===== config.mk =====
export PLATFORM = ihp-sg13g2
export DESIGN_NAME = register_file_c
export DESIGN_NICKNAME = d
export VERILOG_FILES = /design/src/rtl/register_file_c.sv
export SDC_FILE = /design/constraint.sdc
export NUM_CORES = 1
export LEC_CHECK = 0
export BUFFER_PORTS_ARGS = -buffer_cell sg13g2_buf_2
export CAP_MARGIN = 20
export CORE_AREA = 18 18 309 312
export DETAILED_ROUTE_END_ITERATION = 12
export DIE_AREA = 0 0 327 330
export PLACE_DENSITY = 0.86
export SKIP_LAST_GASP = 1
export SLEW_MARGIN = 20
export SYNTH_ARGS = -nofsm -noshare
export SYNTH_HDL_FRONTEND = slang
export SYNTH_SLANG_ARGS = --single-unit

===== constraint.sdc =====
create_clock -name Clk -period 1.55 [get_ports Clk]
set_input_delay 0.31 -clock Clk [delete_from_list [all_inputs] [get_ports Clk]]
set_output_delay 0.31 -clock Clk [all_outputs]
set_load 0.02 [all_outputs]

===== src/rtl/register_file_c.sv =====
// 16-entry register file with two bypassed combinational read ports and a
// pending-write scoreboard used by decode to stall on RAW hazards.
module register_file_c #(
    parameter int unsigned WIDTH   = 32,
    parameter bit          ZERO_R0 = 1'b1
) (
    input  logic             Clk,
    input  logic             Clr,
    input  logic [3:0]       C_Addr,
    input  logic             RF_LE,
    input  logic [WIDTH-1:0] PW,
    input  logic [3:0]       A_Addr,
    input  logic [3:0]       B_Addr,
    output logic [WIDTH-1:0] PA,
    output logic [WIDTH-1:0] PB,
    input  logic             Issue,
    input  logic [3:0]       Issue_Addr,
    output logic             Busy_A,
    output logic             Busy_B
);

    logic [WIDTH-1:0] regs_q [16];
    logic [15:0]      pending_q;
    logic [15:0]      pending_d;
    logic             wr_en;
    logic             issue_en;

    assign wr_en    = Clr && RF_LE && !(ZERO_R0 && (C_Addr == 4'd0));
    assign issue_en = Clr && Issue && !(ZERO_R0 && (Issue_Addr == 4'd0));

    // Clear is applied before set so a same-register issue/writeback keeps the bit.
    always_comb begin
        pending_d = pending_q;
        if (Clr && RF_LE) begin
            pending_d[C_Addr] = 1'b0;
        end
        if (issue_en) begin
            pending_d[Issue_Addr] = 1'b1;
        end
    end

    always_ff @(posedge Clk or negedge Clr) begin
        if (!Clr) begin
            for (int unsigned i = 0; i < 16; i++) begin
                regs_q[i] <= '0;
            end
            pending_q <= '0;
        end else begin
            if (wr_en) begin
                regs_q[C_Addr] <= PW;
            end
            pending_q <= pending_d;
        end
    end

    always_comb begin
        PA = '0;
        if (Clr && !(ZERO_R0 && (A_Addr == 4'd0))) begin
            PA = (wr_en && (C_Addr == A_Addr)) ? PW : regs_q[A_Addr];
        end
    end

    always_comb begin
        PB = '0;
        if (Clr && !(ZERO_R0 && (B_Addr == 4'd0))) begin
            PB = (wr_en && (C_Addr == B_Addr)) ? PW : regs_q[B_Addr];
        end
    end

    // A writeback in progress resolves the hazard through the bypass path.
    assign Busy_A = Clr && pending_q[A_Addr] && !(RF_LE && (C_Addr == A_Addr))
                    && !(ZERO_R0 && (A_Addr == 4'd0));
    assign Busy_B = Clr && pending_q[B_Addr] && !(RF_LE && (C_Addr == B_Addr))
                    && !(ZERO_R0 && (B_Addr == 4'd0));

endmodule


==> results of run 1 <==
## cells by family (layout without fill, tap and decap cells)
kind of cell	count (synthesis)	count (layout)	synth area share, %
AO/OA/AOI/OAI	342	342	6.73
multiplexers	764	764	33.7
AND/OR/NAND/NOR	280	280	4.58
XOR/XNOR	8	8	0.224
buffers and inverters	276	853	7.91
flip-flops	496	496	46.9
## cell usage in the layout (no fill, tap or decap), types with 3 or more instances in the layout
master           netlist  routed
sg13g2_mux2_1        583     582
sg13g2_dfrbpq_1      496     475
sg13g2_buf_1          84     287
sg13g2_buf_8          62     199
sg13g2_mux4_1        181     181
sg13g2_buf_16         16     173
sg13g2_buf_2          56     141
sg13g2_o21ai_1       120     120
sg13g2_a21oi_2         1      69
sg13g2_a21oi_1       137      69
sg13g2_a221oi_1       64      64
sg13g2_nand2_1        67      48
sg13g2_buf_4          53      48
sg13g2_nor2b_1        63      47
sg13g2_nor2_1         53      37
sg13g2_nand2b_1       37      34
sg13g2_nand2_2         3      22
sg13g2_or2_1          21      21
sg13g2_dfrbpq_2        0      21
sg13g2_a22oi_1        20      20
sg13g2_nor2_2          2      18
sg13g2_nor2b_2         2      18
sg13g2_nand3_1         9       9
sg13g2_xor2_1          8       8
sg13g2_nor3_2          3       6
sg13g2_inv_1           5       5
sg13g2_and2_2          0       5
sg13g2_and2_1         10       5
sg13g2_nand2b_2        0       3
## layer usage
| layer | up-vias | part of all wire, % | GRT usage (%) |
|---|---|---|---|
| Metal1 | 9823 | - | - |
| Metal2 | 12687 | 42 | 45.2 |
| Metal4 | 170 | 19 | 4.77 |
| Metal5 | - | 0.84 | 0.0474 |
| Metal3 | 3189 | 38 | 24.8 |
## state kept, by name, indices dropped and copies added, names as in the netlist
signal	flops
pending_q	16
regs_q	480
## report_power, final
part           internal, mW  switching [mW]  total (mW)
Combinational          3.91            3.13        7.04
Clock                  7.60            4.36        12.0
Sequential             20.6            1.77        22.4
Total                  32.1            9.27        41.4
## worst max-delay path, stage by stage
cell             delay (ns)
sg13g2_buf_16          0.07
sg13g2_buf_16          0.08
sg13g2_nor2b_2         0.10
sg13g2_buf_8           0.11
sg13g2_buf_8           0.07
sg13g2_a22oi_1         0.11
sg13g2_o21ai_1         0.18
sg13g2_nand2b_1        0.14
sg13g2_o21ai_1         0.22
sg13g2_buf_4           0.18
sg13g2_buf_8           0.08
## area by class of cell
cell class              count  area share [%]
multi-input cells        1394            37.0
inverters                   5          0.0419
repair buffers            767            19.9
flip-flops and latches    496            37.4
clock buffers              81            5.65
## final timing paths
path | start | end | slack [ns] | cells past startpoint
max reg2reg | regs_q[288] | regs_q[288] | 0.94 | 2
min in group asynchronous | Clr | regs_q[201] | 0.56 | 3
min reg2reg | pending_q[0] | pending_q[0] | 0.33 | 2
min | PW[11] | regs_q[459] | 0.24 | 2
max | B_Addr[2] | PB[5] | -0.41 | 11
max in group asynchronous | Clr | regs_q[468] | -0.13 | 8
## stage by stage
stage / power, mW / std cells / TNS (ns) / util (%)
after floorplan: 25.5 / 2166 / 0 / -
after global placement: 27.0 / 2546 / -53.30 / 66.0
after detailed placement: 27.4 / 2547 / -75.90 / 66.0
after CTS: 39.5 / 2687 / -14.31 / 74.1
after global routing: 41.9 / 2743 / -23.11 / 76.9
final: 41.4 / 2743 / -25.89 / 76.9
## Yosys cell counts, types with 9 or more instances
library cell | n | area, um^2
sg13g2_nor2b_1 | 63 | 572
sg13g2_dfrbpq_1 | 496 | 24300
sg13g2_buf_16 | 16 | 726
sg13g2_buf_1 | 84 | 610
sg13g2_buf_4 | 53 | 769
sg13g2_o21ai_1 | 120 | 1090
sg13g2_mux4_1 | 181 | 6900
sg13g2_nand2_1 | 67 | 486
sg13g2_buf_2 | 56 | 508
sg13g2_and2_1 | 10 | 90.7
sg13g2_a221oi_1 | 64 | 929
sg13g2_a21oi_1 | 137 | 1240
sg13g2_mux2_1 | 583 | 10600
sg13g2_nor2_1 | 53 | 385
sg13g2_buf_8 | 62 | 1460
sg13g2_a22oi_1 | 20 | 217
sg13g2_or2_1 | 21 | 191
sg13g2_nand3_1 | 9 | 81.6
sg13g2_nand2b_1 | 37 | 336
## what timing repair did
action                                  CTS  global route
endpoints found under the setup margin   66           307
cloned                                    0             0
pin swaps                               119           130
resized for setup                       313           227
setup buffers                            63            72
==> Flow_metrics.wiki, run 1 <==
{| class="wikitable"
! Metric !! Value
|-
| Sum of routed wire length over all layers || 171,000 um
|-
| Worst slack, placed || -0.519 ns
|-
| Tap Count || 0
|-
| Maximum clock frequency || between 500 and 600 MHz
|-
| Number of I/O pins || 118
|-
| Placer Congestion || 0.501
|-
| Tightest slew margin relative to the limit || about 85%
|-
| Effective utilization at floorplan || 61.4%
|-
| Maximum fanout encountered on the critical timing path || 5
|-
| Clock insertion delay at the later pin of the skew report || 0.33 ns
|-
| Fraction of final layout cells sized beyond drive strength 1 || about a quarter
|-
| Via count of the first global-routing pass || about 23,000
|-
| Pins over their fanout limit || 1
|-
| Clock root buffer master || sg13g2_buf_16
|-
| Pre-antenna DRT Iters || 6
|-
| Remaining antenna violation count || 0
|-
| Number of maximum-capacitance violations || 0
|-
| Final hold violations || 0
|-
| Remaining global-route overflow || 0
|-
| Failing checks || max-fanout violations, negative setup slack
|-
| Width of the chip || 327 um
|-
| Nets@finish || 2,795
|-
| Post-route minimum period || 1.96 ns
|-
| Routed length per instance || 62.2 um
|-
| DRC violation total after the first TritonRoute iteration || 3,468
|-
| Num Clock Sinks || 496
|-
| Largest net degree at the start of global routing || 17
|-
| Sequential element share of the synthesized area || between 40% and 50%
|-
| Signal arrival time at the worst endpoint || 1.65 ns
|-
| Syn nets || 2,218
|-
| Global routing usage summed across all routing layers || 18.0%
|-
| Warnings from Yosys || 1
|-
| # setup viols final || 303
|-
| Antenna violations before repair || 0
|-
| Layout-stage area growth over the synthesis result || 25.4%
|-
| Inserted Diodes || 0
|-
| Routed length on Metal3 || 64,900 um
|-
| Worst path setup slack after routing || -0.415 ns
|-
| Worst Hold Slack || 0.237 ns
|-
| Power density normalized to cell area || 636 nW/um^2
|-
| Die span in y || 330 um
|-
| Via count of the routed design || 25,869
|-
| Mapped Area || 51,900 um^2
|-
| Routed vias/inst || 9.43
|-
| Clock edge transition at the registers on the reported setup and hold paths || around 0.030 ns
|-
| Core Region || 84,500 um^2
|-
| Transition at the pin with the smallest max-transition slack || 0.383 ns
|-
| CTS max path bufs || 3
|-
| # fillers || 2,379
|-
| Final-report max-slew violation count || 0
|-
| Tightest Hold Check Type || in -> reg
|-
| Htree depth || 4
|-
| CTS tree || done
|-
| Critical path startpoint category || input pin
|-
| Total length of routed Metal4 wires || 32,000 um
|-
| Worst path required time || approximately 1.2 ns
|-
| Critical Path End Type || primary output
|-
| Area taken by multi-input logic gates || about 24,000 um^2
|-
| Clock Skew || 0 ns
|-
| Total Die Area || between 100,000 and 150,000 um^2
|-
| Summed area of non-filler cells in the final layout || 65,000 um^2
|-
| Row Count || 77
|-
| Metal2 wire length || 72,400 um
|-
| Number of CTS-inserted buffers || 79
|-
| Synth Instances || roughly 2,200
|-
| Startpoint-to-endpoint class of the critical path || in -> out
|-
| Placed instance area || 55,800 um^2
|-
| Peak supply drop || 12.0 mV
|-
| Most instantiated flip-flop cell in the synthesis netlist || sg13g2_dfrbpq_1
|-
| Hold-fix buffers at CTS || 0
|-
| Global-route wire length before repair || 217,000 um
|-
| Synth Area per Inst || approximately 24 um^2
|-
| Number of distinct standard cells referenced by the synthesized netlist || 30
|-
| Half-perimeter wire length after detailed placement || 89,500 um
|-
| Final routed DRC violation total || 0
|-
| P_leak || slightly above 2000 nW
|-
| Number of flip-flops and latches in the synthesized netlist || a little under 500
|-
| IO Port Bufs || 117
|-
| Unrepaired setup endpoints after global routing || yes
|-
| Storage element area || 24,300 um^2
|-
| Result of the run || finished with violations
|-
| Share of the cycle needed by the critical path after routing || 127%
|}
No activity file was read; power rests on OpenSTA's default activity.
==> inputs of run 2 (changes only) <==
ABC_AREA = 1   (was not set)
CORE_AREA = 18 18 324 327   (was 18 18 309 312)
DIE_AREA = 0 0 342 345   (was 0 0 327 330)
SETUP_SLACK_MARGIN = 0.02   (was not set)
==> Flow_metrics.wiki, run 2 <==
{| class="wikitable"
! Metric !! Value
|-
| Clock Skew || 0 ns (unchanged)
|-
| Buffers and inverters on the worst path || 5 (-1)
|-
| Tightest Hold Check Type || in -> reg
|-
| Worst path setup slack after routing || -0.421 ns (-0.00630 ns)
|-
| Htree depth || 4 (unchanged)
|-
| Worst path required time || 1.24 ns (about the same)
|-
| Most common library cells after synthesis || sg13g2_nand2_1, sg13g2_o21ai_1, sg13g2_dfrbpq_1
|-
| Failing checks || max-fanout violations, negative setup slack
|-
| Number of distinct standard cells referenced by the synthesized netlist || 26 (-13%)
|-
| Inserted Diodes || 0 (unchanged)
|-
| Number of maximum-capacitance violations || 0 (unchanged)
|-
| Top cell type by total area after synthesis || sg13g2_dfrbpq_1
|-
| Final routed DRC violation total || 0 (unchanged)
|-
| Power density normalized to cell area || 566 nW/um^2 (-11%)
|-
| Most used standard cell by instance count after synthesis || sg13g2_nand2_1
|-
| Maximum fanout encountered on the critical timing path || 8 (+3)
|-
| Clock edge transition at the registers on the reported setup and hold paths || 0.02 ns (about the same)
|-
| Number of flip-flops and latches in the synthesized netlist || 496 (unchanged)
|-
| Synth Area per Inst || 12.6 um^2 (-47%)
|-
| Unrepaired setup endpoints after global routing || yes
|-
| Share of synthesized area spent on multiplexers || 0% (-34 points)
|-
| CTS tree || done
|-
| Result of the run || finished with violations
|-
| Post-route minimum period || 1.97 ns (+0.00630 ns)
|-
| Syn nets || 4,599 (+110%)
|-
| Via count of the first global-routing pass || 35,236 (+50%)
|-
| Remaining global-route overflow || 0 (unchanged)
|-
| Worst slack, placed || -0.439 ns (+0.0803 ns)
|-
| Core Region || 93,600 um^2 (+11%)
|-
| Most instantiated flip-flop cell in the synthesis netlist || sg13g2_dfrbpq_1
|-
| Flip-flop count of the largest register, all copies and words added || 480 (unchanged)
|-
| Largest register by flop count || regs_q
|-
| Critical Path, Cell by Cell || buf_16, buf_16, buf_16, buf_1, nand2_1, o21ai_1, a21oi_1, nand2_1, nand2_1, a21oi_2, buf_8
|-
| Number of CTS-inserted buffers || 79 (unchanged)
|-
| Number of I/O pins || 118 (unchanged)
|-
| Top library cells by usage in the layout, fill and taps aside || sg13g2_nand2_1, sg13g2_o21ai_1, sg13g2_dfrbpq_1, sg13g2_buf_1, sg13g2_inv_1
|-
| Nets@finish || 5,318 (+90%)
|-
| Summed area of non-filler cells in the final layout || 73,200 um^2 (+13%)
|-
| Routed vias/inst || 7.73 (-18%)
|-
| Peak supply drop || 14.8 mV (+24%)
|-
| Hold-fix buffers at CTS || 0 (unchanged)
|-
| Placer Congestion || 0.565 (+13%)
|-
| Master of the slowest instance on the critical path || sg13g2_a21oi_2
|-
| Pre-antenna DRT Iters || 6 (unchanged)
|-
| IO Port Bufs || 117 (unchanged)
|-
| Antenna violations before repair || 0 (unchanged)
|-
| Tap Count || 0 (unchanged)
|-
| Signal arrival time at the worst endpoint || 1.66 ns (about the same)
|-
| Total Die Area || 118,000 um^2 (+9.3%)
|-
| Largest cells by area after synthesis || sg13g2_dfrbpq_1, sg13g2_nand2_1, sg13g2_o21ai_1
|-
| Maximum clock frequency || 507 MHz (-0.32%)
|-
| Critical path startpoint category || input pin
|-
| Combinational family with the most area after synthesis || simple AND/OR/NAND/NOR gates
|-
| Global routing usage summed across all routing layers || 21.1% (+3.1 points)
|-
| Sequential element share of the synthesized area || 42.3% (-4.6 points)
|-
| Share of the synthesized area in the top cell type || 42.3% (-4.6 points)
|-
| Synth Instances || 4,547 (+110%)
|-
| Placed instance area || 63,500 um^2 (+14%)
|-
| Synthesized-area fraction occupied by xor and xnor cells || 0.202% (-0.022 points)
|-
| # setup viols final || 78 (-74%)
|-
| Num Clock Sinks || 496 (unchanged)
|-
| Transition at the pin with the smallest max-transition slack || 0.369 ns (-0.0143 ns)
|-
| Largest net degree at the start of global routing || 17 (unchanged)
|-
| Clock insertion delay at the later pin of the skew report || 0.34 ns (about the same)
|-
| Share of the cycle needed by the critical path after routing || 127% (+0.41 points)
|-
| Largest stage delay on the critical path || 0.21 ns (about the same)
|-
| Pins over their fanout limit || 1 (unchanged)
|-
| Final-report max-slew violation count || 0 (unchanged)
|-
| Remaining antenna violation count || 0 (unchanged)
|-
| Final hold violations || 0 (unchanged)
|-
| Top Family by Delay on Critical Path || buffers and inverters
|-
| P_leak || 2080 nW (+1.5%)
|-
| Sum of routed wire length over all layers || 218,000 um (+27%)
|-
| Layout-stage area growth over the synthesis result || 27.4%
|-
| Tightest slew margin relative to the limit || 85.3% (+0.57 points)
|-
| Clock root buffer master || sg13g2_buf_16
|-
| Share of the synthesized area in compound gates (AO/OA/AOI/OAI) || 13.4% (+6.7 points)
|-
| Largest registers || regs_q: 480 flops, pending_q: 16 flops
|-
| Startpoint-to-endpoint class of the critical path || in -> out
|-
| Synthesized-area fraction occupied by and/or/nand/nor cells || 33.3% (+29 points)
|-
| Critical Path End Type || primary output
|-
| Via count of the routed design || 40,688 (+57%)
|-
| Routed length per instance || 41.3 um (-34%)
|-
| Warnings from Yosys || 1 (unchanged)
|-
| Row Count || 81 (+5.2%)
|-
| Global-route wire length before repair || 283,000 um (+31%)
|-
| Effective utilization at floorplan || 61.4% (about the same)
|-
| Most common cell after layout, fill and taps aside || sg13g2_nand2_1
|-
| Half-perimeter wire length after detailed placement || 125,000 um (+39%)
|-
| Mapped Area || 57,500 um^2 (+11%)
|-
| Fraction of final layout cells sized beyond drive strength 1 || 20.9% (-5.6 points)
|-
| DRC violation total after the first TritonRoute iteration || 6,220 (+79%)
|-
| CTS max path bufs || 3 (unchanged)
|-
| Die span in y || 345 um (+4.5%)
|-
| Width of the chip || 342 um (+4.6%)
|}
-- run 2: power breakdown --
part	internal [mW]	switching, mW	total, mW
clock	7.60	4.37	12.0
sequential	20.4	1.34	21.8
combinational	2.95	4.78	7.72
total	31.0	10.5	41.5
-- run 2: cell type report --
type	instances	area, um^2
multi-input cells	3389	28500
flip-flops and latches	496	24300
fillers	3207	20400
repair buffers	999	15000
clock buffers	81	3670
inverters	301	1750
-- run 2: logic make-up (layout without fill, tap and decap cells) --
logic type,count (synthesis),in the layout
buffers and inverters,662,1381
AND/OR/NAND/NOR,2536,2536
flip-flops,496,496
XOR/XNOR,8,8
AO/OA/AOI/OAI,845,845
-- run 2: path summary, 6_finish.rpt --
kind,startpoint,end,slack (ns),cells after the start
worst max-delay path,A_Addr[2],PA[11],-0.42,11
worst min-delay path,Issue_Addr[0],pending_q[8],0.23,3
worst max register to register,regs_q[126],regs_q[126],0.83,2
worst min register to register,regs_q[303],regs_q[303],0.29,2
max in group asynchronous,Clr,regs_q[245],-0.09,7
min in group asynchronous,Clr,regs_q[130],0.43,2
-- run 2: worst register-to-register path: stages, from the launching register on --
cell and delay, ns:
sg13g2_dfrbpq_1 0.28, sg13g2_nand2_1 0.11, sg13g2_o21ai_1 0.14
-- run 2: repair_timing --
item | in CTS | in global routing
setup endpoints to repair | 66 | 66
pin swaps | 131 | 73
gates cloned | 0 | 0
setup buffers | 39 | 24
resized for setup | 603 | 178
-- run 2: routing by layer --
metal   wire length [um]  global-route usage [%]
Metal5              4620                   0.150
Metal4             51100                    7.69
Metal2             78900                    48.1
Metal3             82900                    31.0
-- run 2: through the flow --
step / hold slack (ns) / TNS [ns] / std cells / total power, mW / utilization [%]
after floorplan: 0.257 / 0 / 4547 / 24.9 / -
after global placement: 0.277 / -36.81 / 5142 / 26.9 / 67.9
after detailed placement: 0.280 / -43.04 / 5143 / 27.2 / 67.9
after CTS: 0.175 / -5.60 / 5247 / 39.5 / 76.9
after global routing: 0.165 / -18.90 / 5266 / 42.1 / 78.2
final: 0.226 / -19.65 / 5266 / 41.5 / 78.2
